## src/rtl/ps2_key_decoder.sv

```systemverilog
// PS/2 scan-code set 2 key decoder: prefix tracking, typematic repeat
// suppression and a 4-entry key-event FIFO drained with valid/ack.
module ps2_key_decoder (
    input  logic       clk,
    input  logic       iRST_n,
    input  logic [7:0] iSCANCODE,
    input  logic       iPS2_READY,
    input  logic       iKEY_ACK,
    output logic [3:0] oKEY,
    output logic       oKEY_VALID,
    output logic       oOVF,
    output logic       oHELD
);

    typedef enum logic [1:0] {
        ST_IDLE    = 2'd0,
        ST_EXT     = 2'd1,
        ST_BRK     = 2'd2,
        ST_EXT_BRK = 2'd3
    } state_t;

    localparam logic [7:0] CODE_E0 = 8'hE0;
    localparam logic [7:0] CODE_F0 = 8'hF0;

    state_t     state_q, state_d;
    logic       rdy_q;
    logic       strobe;

    logic       dec_make;
    logic       dec_break;
    logic       dec_ext;
    logic       map_hit;
    logic [3:0] map_key;

    logic [7:0] held_code_q, held_code_d;
    logic       held_ext_q, held_ext_d;
    logic       held_flag_q, held_flag_d;
    logic       held_match;
    logic       push_evt;

    logic [3:0] mem_q [4];
    logic [1:0] rd_ptr_q, rd_ptr_d;
    logic [1:0] wr_ptr_q, wr_ptr_d;
    logic [2:0] count_q, count_d;
    logic       ovf_q, ovf_d;
    logic       fifo_full;
    logic       do_pop;
    logic       do_write;

    // A byte is taken only on the falling edge of the active-low ready.
    assign strobe = rdy_q & ~iPS2_READY;

    // Prefix FSM next state and classification of the accepted byte.
    always_comb begin
        state_d   = state_q;
        dec_make  = 1'b0;
        dec_break = 1'b0;
        dec_ext   = 1'b0;
        if (strobe) begin
            case (state_q)
                ST_IDLE: begin
                    if (iSCANCODE == CODE_E0) begin
                        state_d = ST_EXT;
                    end else if (iSCANCODE == CODE_F0) begin
                        state_d = ST_BRK;
                    end else begin
                        dec_make = 1'b1;
                    end
                end
                ST_EXT: begin
                    if (iSCANCODE == CODE_E0) begin
                        state_d = ST_EXT;
                    end else if (iSCANCODE == CODE_F0) begin
                        state_d = ST_EXT_BRK;
                    end else begin
                        dec_make = 1'b1;
                        dec_ext  = 1'b1;
                        state_d  = ST_IDLE;
                    end
                end
                ST_BRK: begin
                    dec_break = 1'b1;
                    state_d   = ST_IDLE;
                end
                ST_EXT_BRK: begin
                    dec_break = 1'b1;
                    dec_ext   = 1'b1;
                    state_d   = ST_IDLE;
                end
                default: state_d = ST_IDLE;
            endcase
        end
    end

    // Scan code (with extended flag) to calculator key.
    always_comb begin
        map_hit = 1'b1;
        map_key = 4'h0;
        case ({dec_ext, iSCANCODE})
            9'h045: map_key = 4'h0;
            9'h016: map_key = 4'h1;
            9'h01E: map_key = 4'h2;
            9'h026: map_key = 4'h3;
            9'h025: map_key = 4'h4;
            9'h02E: map_key = 4'h5;
            9'h036: map_key = 4'h6;
            9'h03D: map_key = 4'h7;
            9'h03E: map_key = 4'h8;
            9'h046: map_key = 4'h9;
            9'h070: map_key = 4'h0;
            9'h069: map_key = 4'h1;
            9'h072: map_key = 4'h2;
            9'h07A: map_key = 4'h3;
            9'h06B: map_key = 4'h4;
            9'h073: map_key = 4'h5;
            9'h074: map_key = 4'h6;
            9'h06C: map_key = 4'h7;
            9'h075: map_key = 4'h8;
            9'h07D: map_key = 4'h9;
            9'h079: map_key = 4'hA;
            9'h07B: map_key = 4'hB;
            9'h04E: map_key = 4'hB;
            9'h07C: map_key = 4'hC;
            9'h04A: map_key = 4'hD;
            9'h055: map_key = 4'hE;
            9'h05A: map_key = 4'hE;
            9'h076: map_key = 4'hF;
            9'h14A: map_key = 4'hD;
            9'h15A: map_key = 4'hE;
            default: map_hit = 1'b0;
        endcase
    end

    // Held-key tracking: a repeated make of the held key is a typematic repeat.
    always_comb begin
        held_code_d = held_code_q;
        held_ext_d  = held_ext_q;
        held_flag_d = held_flag_q;
        held_match  = (held_code_q == iSCANCODE) && (held_ext_q == dec_ext);
        push_evt    = 1'b0;
        if (dec_make && map_hit && !(held_flag_q && held_match)) begin
            push_evt    = 1'b1;
            held_code_d = iSCANCODE;
            held_ext_d  = dec_ext;
            held_flag_d = 1'b1;
        end else if (dec_break && map_hit && held_match) begin
            held_flag_d = 1'b0;
        end
    end

    // FIFO control; a pop frees the slot a simultaneous push into a full FIFO needs.
    always_comb begin
        fifo_full = (count_q == 3'd4);
        do_pop    = iKEY_ACK && (count_q != 3'd0);
        do_write  = push_evt && (!fifo_full || do_pop);
        ovf_d     = ovf_q || (push_evt && fifo_full && !do_pop);
        rd_ptr_d  = do_pop ? rd_ptr_q + 2'd1 : rd_ptr_q;
        wr_ptr_d  = do_write ? wr_ptr_q + 2'd1 : wr_ptr_q;
        count_d   = count_q + {2'b00, do_write} - {2'b00, do_pop};
    end

    // State, pointer and flag registers with asynchronous active-low reset.
    always_ff @(posedge clk or negedge iRST_n) begin
        if (!iRST_n) begin
            state_q     <= ST_IDLE;
            rdy_q       <= 1'b1;
            held_code_q <= 8'h00;
            held_ext_q  <= 1'b0;
            held_flag_q <= 1'b0;
            rd_ptr_q    <= 2'd0;
            wr_ptr_q    <= 2'd0;
            count_q     <= 3'd0;
            ovf_q       <= 1'b0;
        end else begin
            state_q     <= state_d;
            rdy_q       <= iPS2_READY;
            held_code_q <= held_code_d;
            held_ext_q  <= held_ext_d;
            held_flag_q <= held_flag_d;
            rd_ptr_q    <= rd_ptr_d;
            wr_ptr_q    <= wr_ptr_d;
            count_q     <= count_d;
            ovf_q       <= ovf_d;
        end
    end

    // FIFO storage; contents need no reset because the count gates the head.
    always_ff @(posedge clk) begin
        if (do_write) begin
            mem_q[wr_ptr_q] <= map_key;
        end
    end

    assign oKEY_VALID = (count_q != 3'd0);
    assign oKEY       = oKEY_VALID ? mem_q[rd_ptr_q] : 4'h0;
    assign oOVF       = ovf_q;
    assign oHELD      = held_flag_q;

endmodule

```

## config.mk

```make
export PLATFORM = asap7
export DESIGN_NAME = ps2_key_decoder
export DESIGN_NICKNAME = d
export VERILOG_FILES = /design/src/rtl/ps2_key_decoder.sv
export SDC_FILE = /design/constraint.sdc
export NUM_CORES = 1
export LEC_CHECK = 0
export BUFFER_PORTS_ARGS = -buffer_cell BUFx2_ASAP7_75t_R
export CORE_MARGIN = 3
export CORE_UTILIZATION = 30
export CORNER = BC
export DETAILED_ROUTE_END_ITERATION = 10
export HOLD_SLACK_MARGIN = 5.0
export PLACE_DENSITY = 0.46
export SYNTH_ARGS = -nofsm -noshare
export SYNTH_HDL_FRONTEND = slang
export SYNTH_SLANG_ARGS = --single-unit
export TNS_END_PERCENT = 10
```

## constraint.sdc

```tcl
# times in ps, capacitances in fF
create_clock -name clk -period 370 [get_ports clk]
set_input_delay 74 -clock clk [delete_from_list [all_inputs] [get_ports clk]]
set_output_delay 74 -clock clk [all_outputs]
set_load 2 [all_outputs]
```

After elaboration in Yosys (flattened, before gate mapping) --
Memory sizes are Yosys's and may differ from the RTL's. Cells that the tools add are included.
Word-level totals: bits in writable memories 16, output and inout bits 7, logic and storage cells 110, memories kept 1, register bits after elaboration 21, bits of input ports 12
Operators by class: muxes and demuxes 21, equality and inequality tests 39, reductions and logical operators 34, add/sub/neg operators 4, bitwise logic cells 2
Memories:
- mem_q | words 4, width 4, rd ports 1, clocked after Yosys merged registers in 0, write ports 1, RTL line 41 | logic [3:0] mem_q [4];
Operators by type and width (number):
- 9-bit by 7-bit equality test with 1-bit output, second input constant | 20
- 4-bit one-hot mux with 15 select lines | 1
- 9-bit by 6-bit equality test with 1-bit output, second input constant | 6
- 30-bit OR reduction | 1
- 2-bit OR reduction | 13
- 9-bit by 5-bit equality test with 1-bit output, second input constant | 2
- 9-bit equality test, second input constant | 2
- 8-bit equality test, second input constant | 2
- 1-bit 2-to-1 mux | 13
- 1-bit logical AND | 10
- 8-bit equality test | 1
- 2-bit 2-to-1 mux | 4
- 2-bit one-hot mux with 3 select lines | 1
- 2-bit by 1-bit adder with 2-bit output, second input constant | 2
- 2-bit equality test, second input constant | 2
- 4-bit 2-to-1 mux | 1
- 3-bit by 1-bit adder with 3-bit output | 1
- 3-bit equality test, second input constant | 1
- 1-bit zero test | 3
- 3-bit inequality test, second input constant | 1
- 3-bit nonzero test | 1
- 3-bit OR reduction | 1
- 3-bit by 1-bit subtractor with 3-bit output | 1
- 2-bit by 1-bit equality test with 1-bit output, second input constant | 1
- 8 further kinds | 9

Depth between registers and ports, before layout --
depth in word-level cells 14, mapped depth 14, gate-level depth less buffers 11

Worst setup path before layout --
Ideal clock, no wire load.
path kind input port to flip-flop, start input iSCANCODE[4], end register count_q[2], required time 355.3 ps, path buffers 3, library setup time 14.7 ps, setup slack -5.0 ps, cell stages on the path 14, arrival time 360.3 ps, cells stage by stage BUFx2 AND2x2 AND3x1 BUFx2 AO32x1 AO211x2 OA31x2 OA21x2 BUFx4f AND3x1 OAI21x1 FAx1 XNOR2x2 XNOR2x2
On the way: longest elaborated chain between the ends 14, elaborated cells between the ends (all ways) 51, classes of those cells add/sub: 2; eq/ne: 34; mux: 8; reduce/logical: 7
Ends and longest elaborated chain:
- start, declared | RTL line 6 | input logic [7:0] iSCANCODE,
- 8-bit equality test | RTL line 64, 73
- 1-bit 2-to-1 mux | RTL line 64, 73
- 1-bit 2-to-1 mux | RTL line 62 | if (iSCANCODE == CODE_E0) begin
- 1-bit one-hot mux with 2 select lines | RTL line 60 | case (state_q)
- 1-bit 2-to-1 mux | RTL line 59 | if (strobe) begin
- 9-bit equality test, or another cell as far along | RTL line 99 | case ({dec_ext, iSCANCODE})
- 30-bit OR reduction (no source line) or 1-bit logical AND (tied branches)
- 1-bit 2-to-1 mux or 1-bit logical AND (tied branches) | RTL line 99, 141
- 1-bit logical AND or 1-bit zero test (tied branches) | RTL line 141 | if (dec_make && map_hit && !(held_flag_q && held_match)) begin
- 1-bit logical AND (*) | RTL line 141
- 1-bit 2-to-1 mux (*) | RTL line 141
- 1-bit logical AND (*) | RTL line 155 | do_write = push_evt && (!fifo_full || do_pop);
- 3-bit by 1-bit adder with 3-bit output (*) | RTL line 159 | count_d = count_q + {2'b00, do_write} - {2'b00, do_pop};
- 3-bit by 1-bit subtractor with 3-bit output (*) | RTL line 159
- named net count_d[2] | RTL line 44 | logic [2:0] count_q, count_d;
- end signal, assigned | RTL line 182 | count_q <= count_d;
- end, declared | RTL line 44
The timed path passes the listed nets; every way through them passes the cells marked *. A chain may end at the register's enable or synchronous reset.

Worst setup path after layout --
Same ends and word-level chain as after synthesis.

==> metrics.txt <==
status complete, no violations; Synth area leaders DFFASRHQNx1, DFFHQNx1, AOI21x1; post_cts resized 0; class of the most critical setup path in2reg; Filler cells 585; Slowest Stage Delay on Critical Path 37 ps; post-DR wirelength/cell 1.88 microns; Leakage 25.5 nW; Final Slew Violations 0; H-tree depth 2; compound-gate portion of the synthesized area 23.9%; top cell type's share of synthesized area 21.3%; DRT Pass-1 Iters 4; Yosys cell types 36; Sink Count 37; Worst Setup Slack, final 57.2 ps; RSZ-0062 raised after global routing false; n_diodes 0; XOR/XNOR Fraction of Synth Area 6.01%; pre-CTS setup slack 13.7 ps; Critical Path Start Type input pin; Simple-Gate Fraction of Synth Area 27.8%; Critical Path, Cell by Cell BUFx2 -> AND2x2 -> AND3x1 -> OA21x2 -> AO211x2 -> OA31x2 -> OA21x2 -> AND3x1 -> OAI21x1 -> FAx1 -> XNOR2x2 -> XNOR2x2; clock skew 2.25 ps; Mapped Cells 285; worst hold path type in2reg; worst slew pin tran 120 ps; CTS buffer count 5; flop-to-flop setup slack 71 ps; Crit path arrival time 343 ps; Chip Height 17.2 microns; setup TNS 0 ps; initial core utilization 31.1%; Slew Limit Headroom 62.6%; setup violators final 0; Die Area 294 sq um; Synth async-reset ratio 56.8%; CTS tree done; routability cong. 0.503; most used flip-flop cell after synthesis DFFASRHQNx1; minimum clock period 313 ps; Clk Latency, worst-skew pair 43 ps; synthesized area per cell 0.131 sq um; area of the multi-input gates 21.8 sq um; Yosys top cell by area DFFASRHQNx1; clk buf depth 2; pin count of the biggest net entering global routing 24; WL M4 67 microns; commonest non-fill, non-tap cell in the layout INVx1; CP Capture Type register; All-Layer GR Usage 3.20%; sequential area share after synthesis 33.8%; Adder-Cell Fraction of Synth Area 0.547%; Slowest-stage cell, CP AND3x1; Layout area overhead 12.6%; Die Wd 17.2 microns; total number of vias 2636; Worst Path Max Fanout 11; Worst-path clk slew 17 ps; top layer in use M5; max cap viols 0; io pins 19; postcts setup bufs 0; first-pass GRT wire length 1.24 mm; Root Driver BUFx4; Reg area 12.6 sq um; #FFs+latches synth 37; DR DRC count 0; post-layout utilization of the core 35.0%; worst vdd ir 7120 uV; most frequent cells in the layout INVx1, AND3x1, NAND2x1; GRT Residual Overflow 0; Final Hold Viols 0; main combinational cell family by area after synthesis simple AND/OR/NAND/NOR gates; Netlist Area Pre-Place 37.3 sq um; Ys Warns 1; pwr dens 17300 mW/mm^2; final net count 336; final HPWL from detailed placement 599 microns; wl on M2 316 microns; Max Clk Rate 3200 MHz; DR WL M3 355 microns; Vias per Instance 6.52; number of global-route vias before repair 2427; FP Rows 40; DRT iter0 DRCs 91; Port Buffer Count 18; fin crit share 84.5%; final antenna-violating net count 0; CP required 400 ps; Total Wirelength 761 microns; layout cell share with drive strength beyond 1 31.8%; Core Footprint 120 sq um; # hold bufs at CTS 0
==> area by class of cell <==
| class | instances | area share, % |
|---|---|---|
| Sequential cell | 37 | 30.0 |
| Timing Repair Buffer | 27 | 5.27 |
| Clock buffer | 8 | 2.32 |
| Inverter | 28 | 2.91 |
| Tie cell | 21 | 2.18 |
| Multi-Input combinational cell | 203 | 51.7 |
| Tap cell | 80 | 5.55 |
==> path summary, 6_finish.rpt <==
kind | start | depth (start not counted) | endpoint
worst max register to register | state_q[1] | 11 | count_q[2]
min in group asynchronous | iRST_n | 1 | held_code_q[0]
worst max-delay path | iSCANCODE[4] | 12 | count_q[2]
max in group asynchronous | iRST_n | 1 | rdy_q
worst min-delay path | iPS2_READY | 1 | rdy_q
worst min register to register | mem_q[3][1] | 1 | mem_q[3][1]
==> cell usage after synthesis, types with 3 or more instances <==
cell         count
AND2x2          16
AND3x1          26
BUFx2           10
DFFHQNx1        16
BUFx6f           4
DFFASRHQNx1     21
AO21x1           8
NOR2x1           9
NAND2x1         22
OAI21x1          4
XNOR2x2         13
OR5x1            3
AO32x1          10
OR4x1            6
OA211x2         10
OR3x1            7
INVx1           28
AOI21x1         20
OR2x2            3
OA21x2          17
AND4x1          14
==> cell families (layout without fill, tap and decap cells) <==
logic type,after synthesis,after routing
compound gates,77,77
other cells,1,21
simple gates,111,111
fa+ha+maj,1,1
buf+inv,44,63
xor+xnor,14,14
flops,37,37
==> flip-flops by register name, summed over array words and instances (netlist names) <==
| register | flops |
|---|---|
| oHELD | 1 |
| held_code_q | 8 |
| state_q | 2 |
| rdy_q | 1 |
| wr_ptr_q | 2 |
| count_q | 3 |
| held_ext_q | 1 |
| oOVF | 1 |
| rd_ptr_q | 2 |
| mem_q | 16 |
==> worst max-delay path, delay by kind of cell <==
family	cells	cell delay, ps
XOR/XNOR	2	49
AO/OA/AOI/OAI	5	99
adder cells (fa/ha/maj)	1	20
AND/OR/NAND/NOR	3	79
buffers and inverters	1	18
==> power by group <==
part / switching (W) / leakage [nW] / internal [W]
registers: 0.0000653 / 4.71 / 0.000248
clock network: 0.0000523 / 0.783 / 0.0000634
logic: 0.000128 / 20.0 / 0.000171
==> through the flow <==
stage          instances  area, sq um  hold slack (ps)  power (W)
2_1_floorplan        305         38.3             35.2   0.000573
3_3_place_gp         396         41.1             36.2   0.000621
3_5_place_dp         396         41.1             36.3   0.000622
4_1_cts              404         42.0             32.1   0.000736
5_1_grt              404         42.0             31.4   0.000757
6_report             404         42.0             33.5   0.000727
==> routing by layer <==
| metal | vias to the layer above | global-route usage (%) |
|---|---|---|
| M1 | 1068 | - |
| M2 | 1439 | 7.32 |
| M3 | 115 | 5.74 |
| M4 | 14 | 1.55 |
| M5 | 0 | 1.01 |
| M6 | 0 | 0 |
| M7 | - | 0 |
Power figures use the tool's default switching activity.
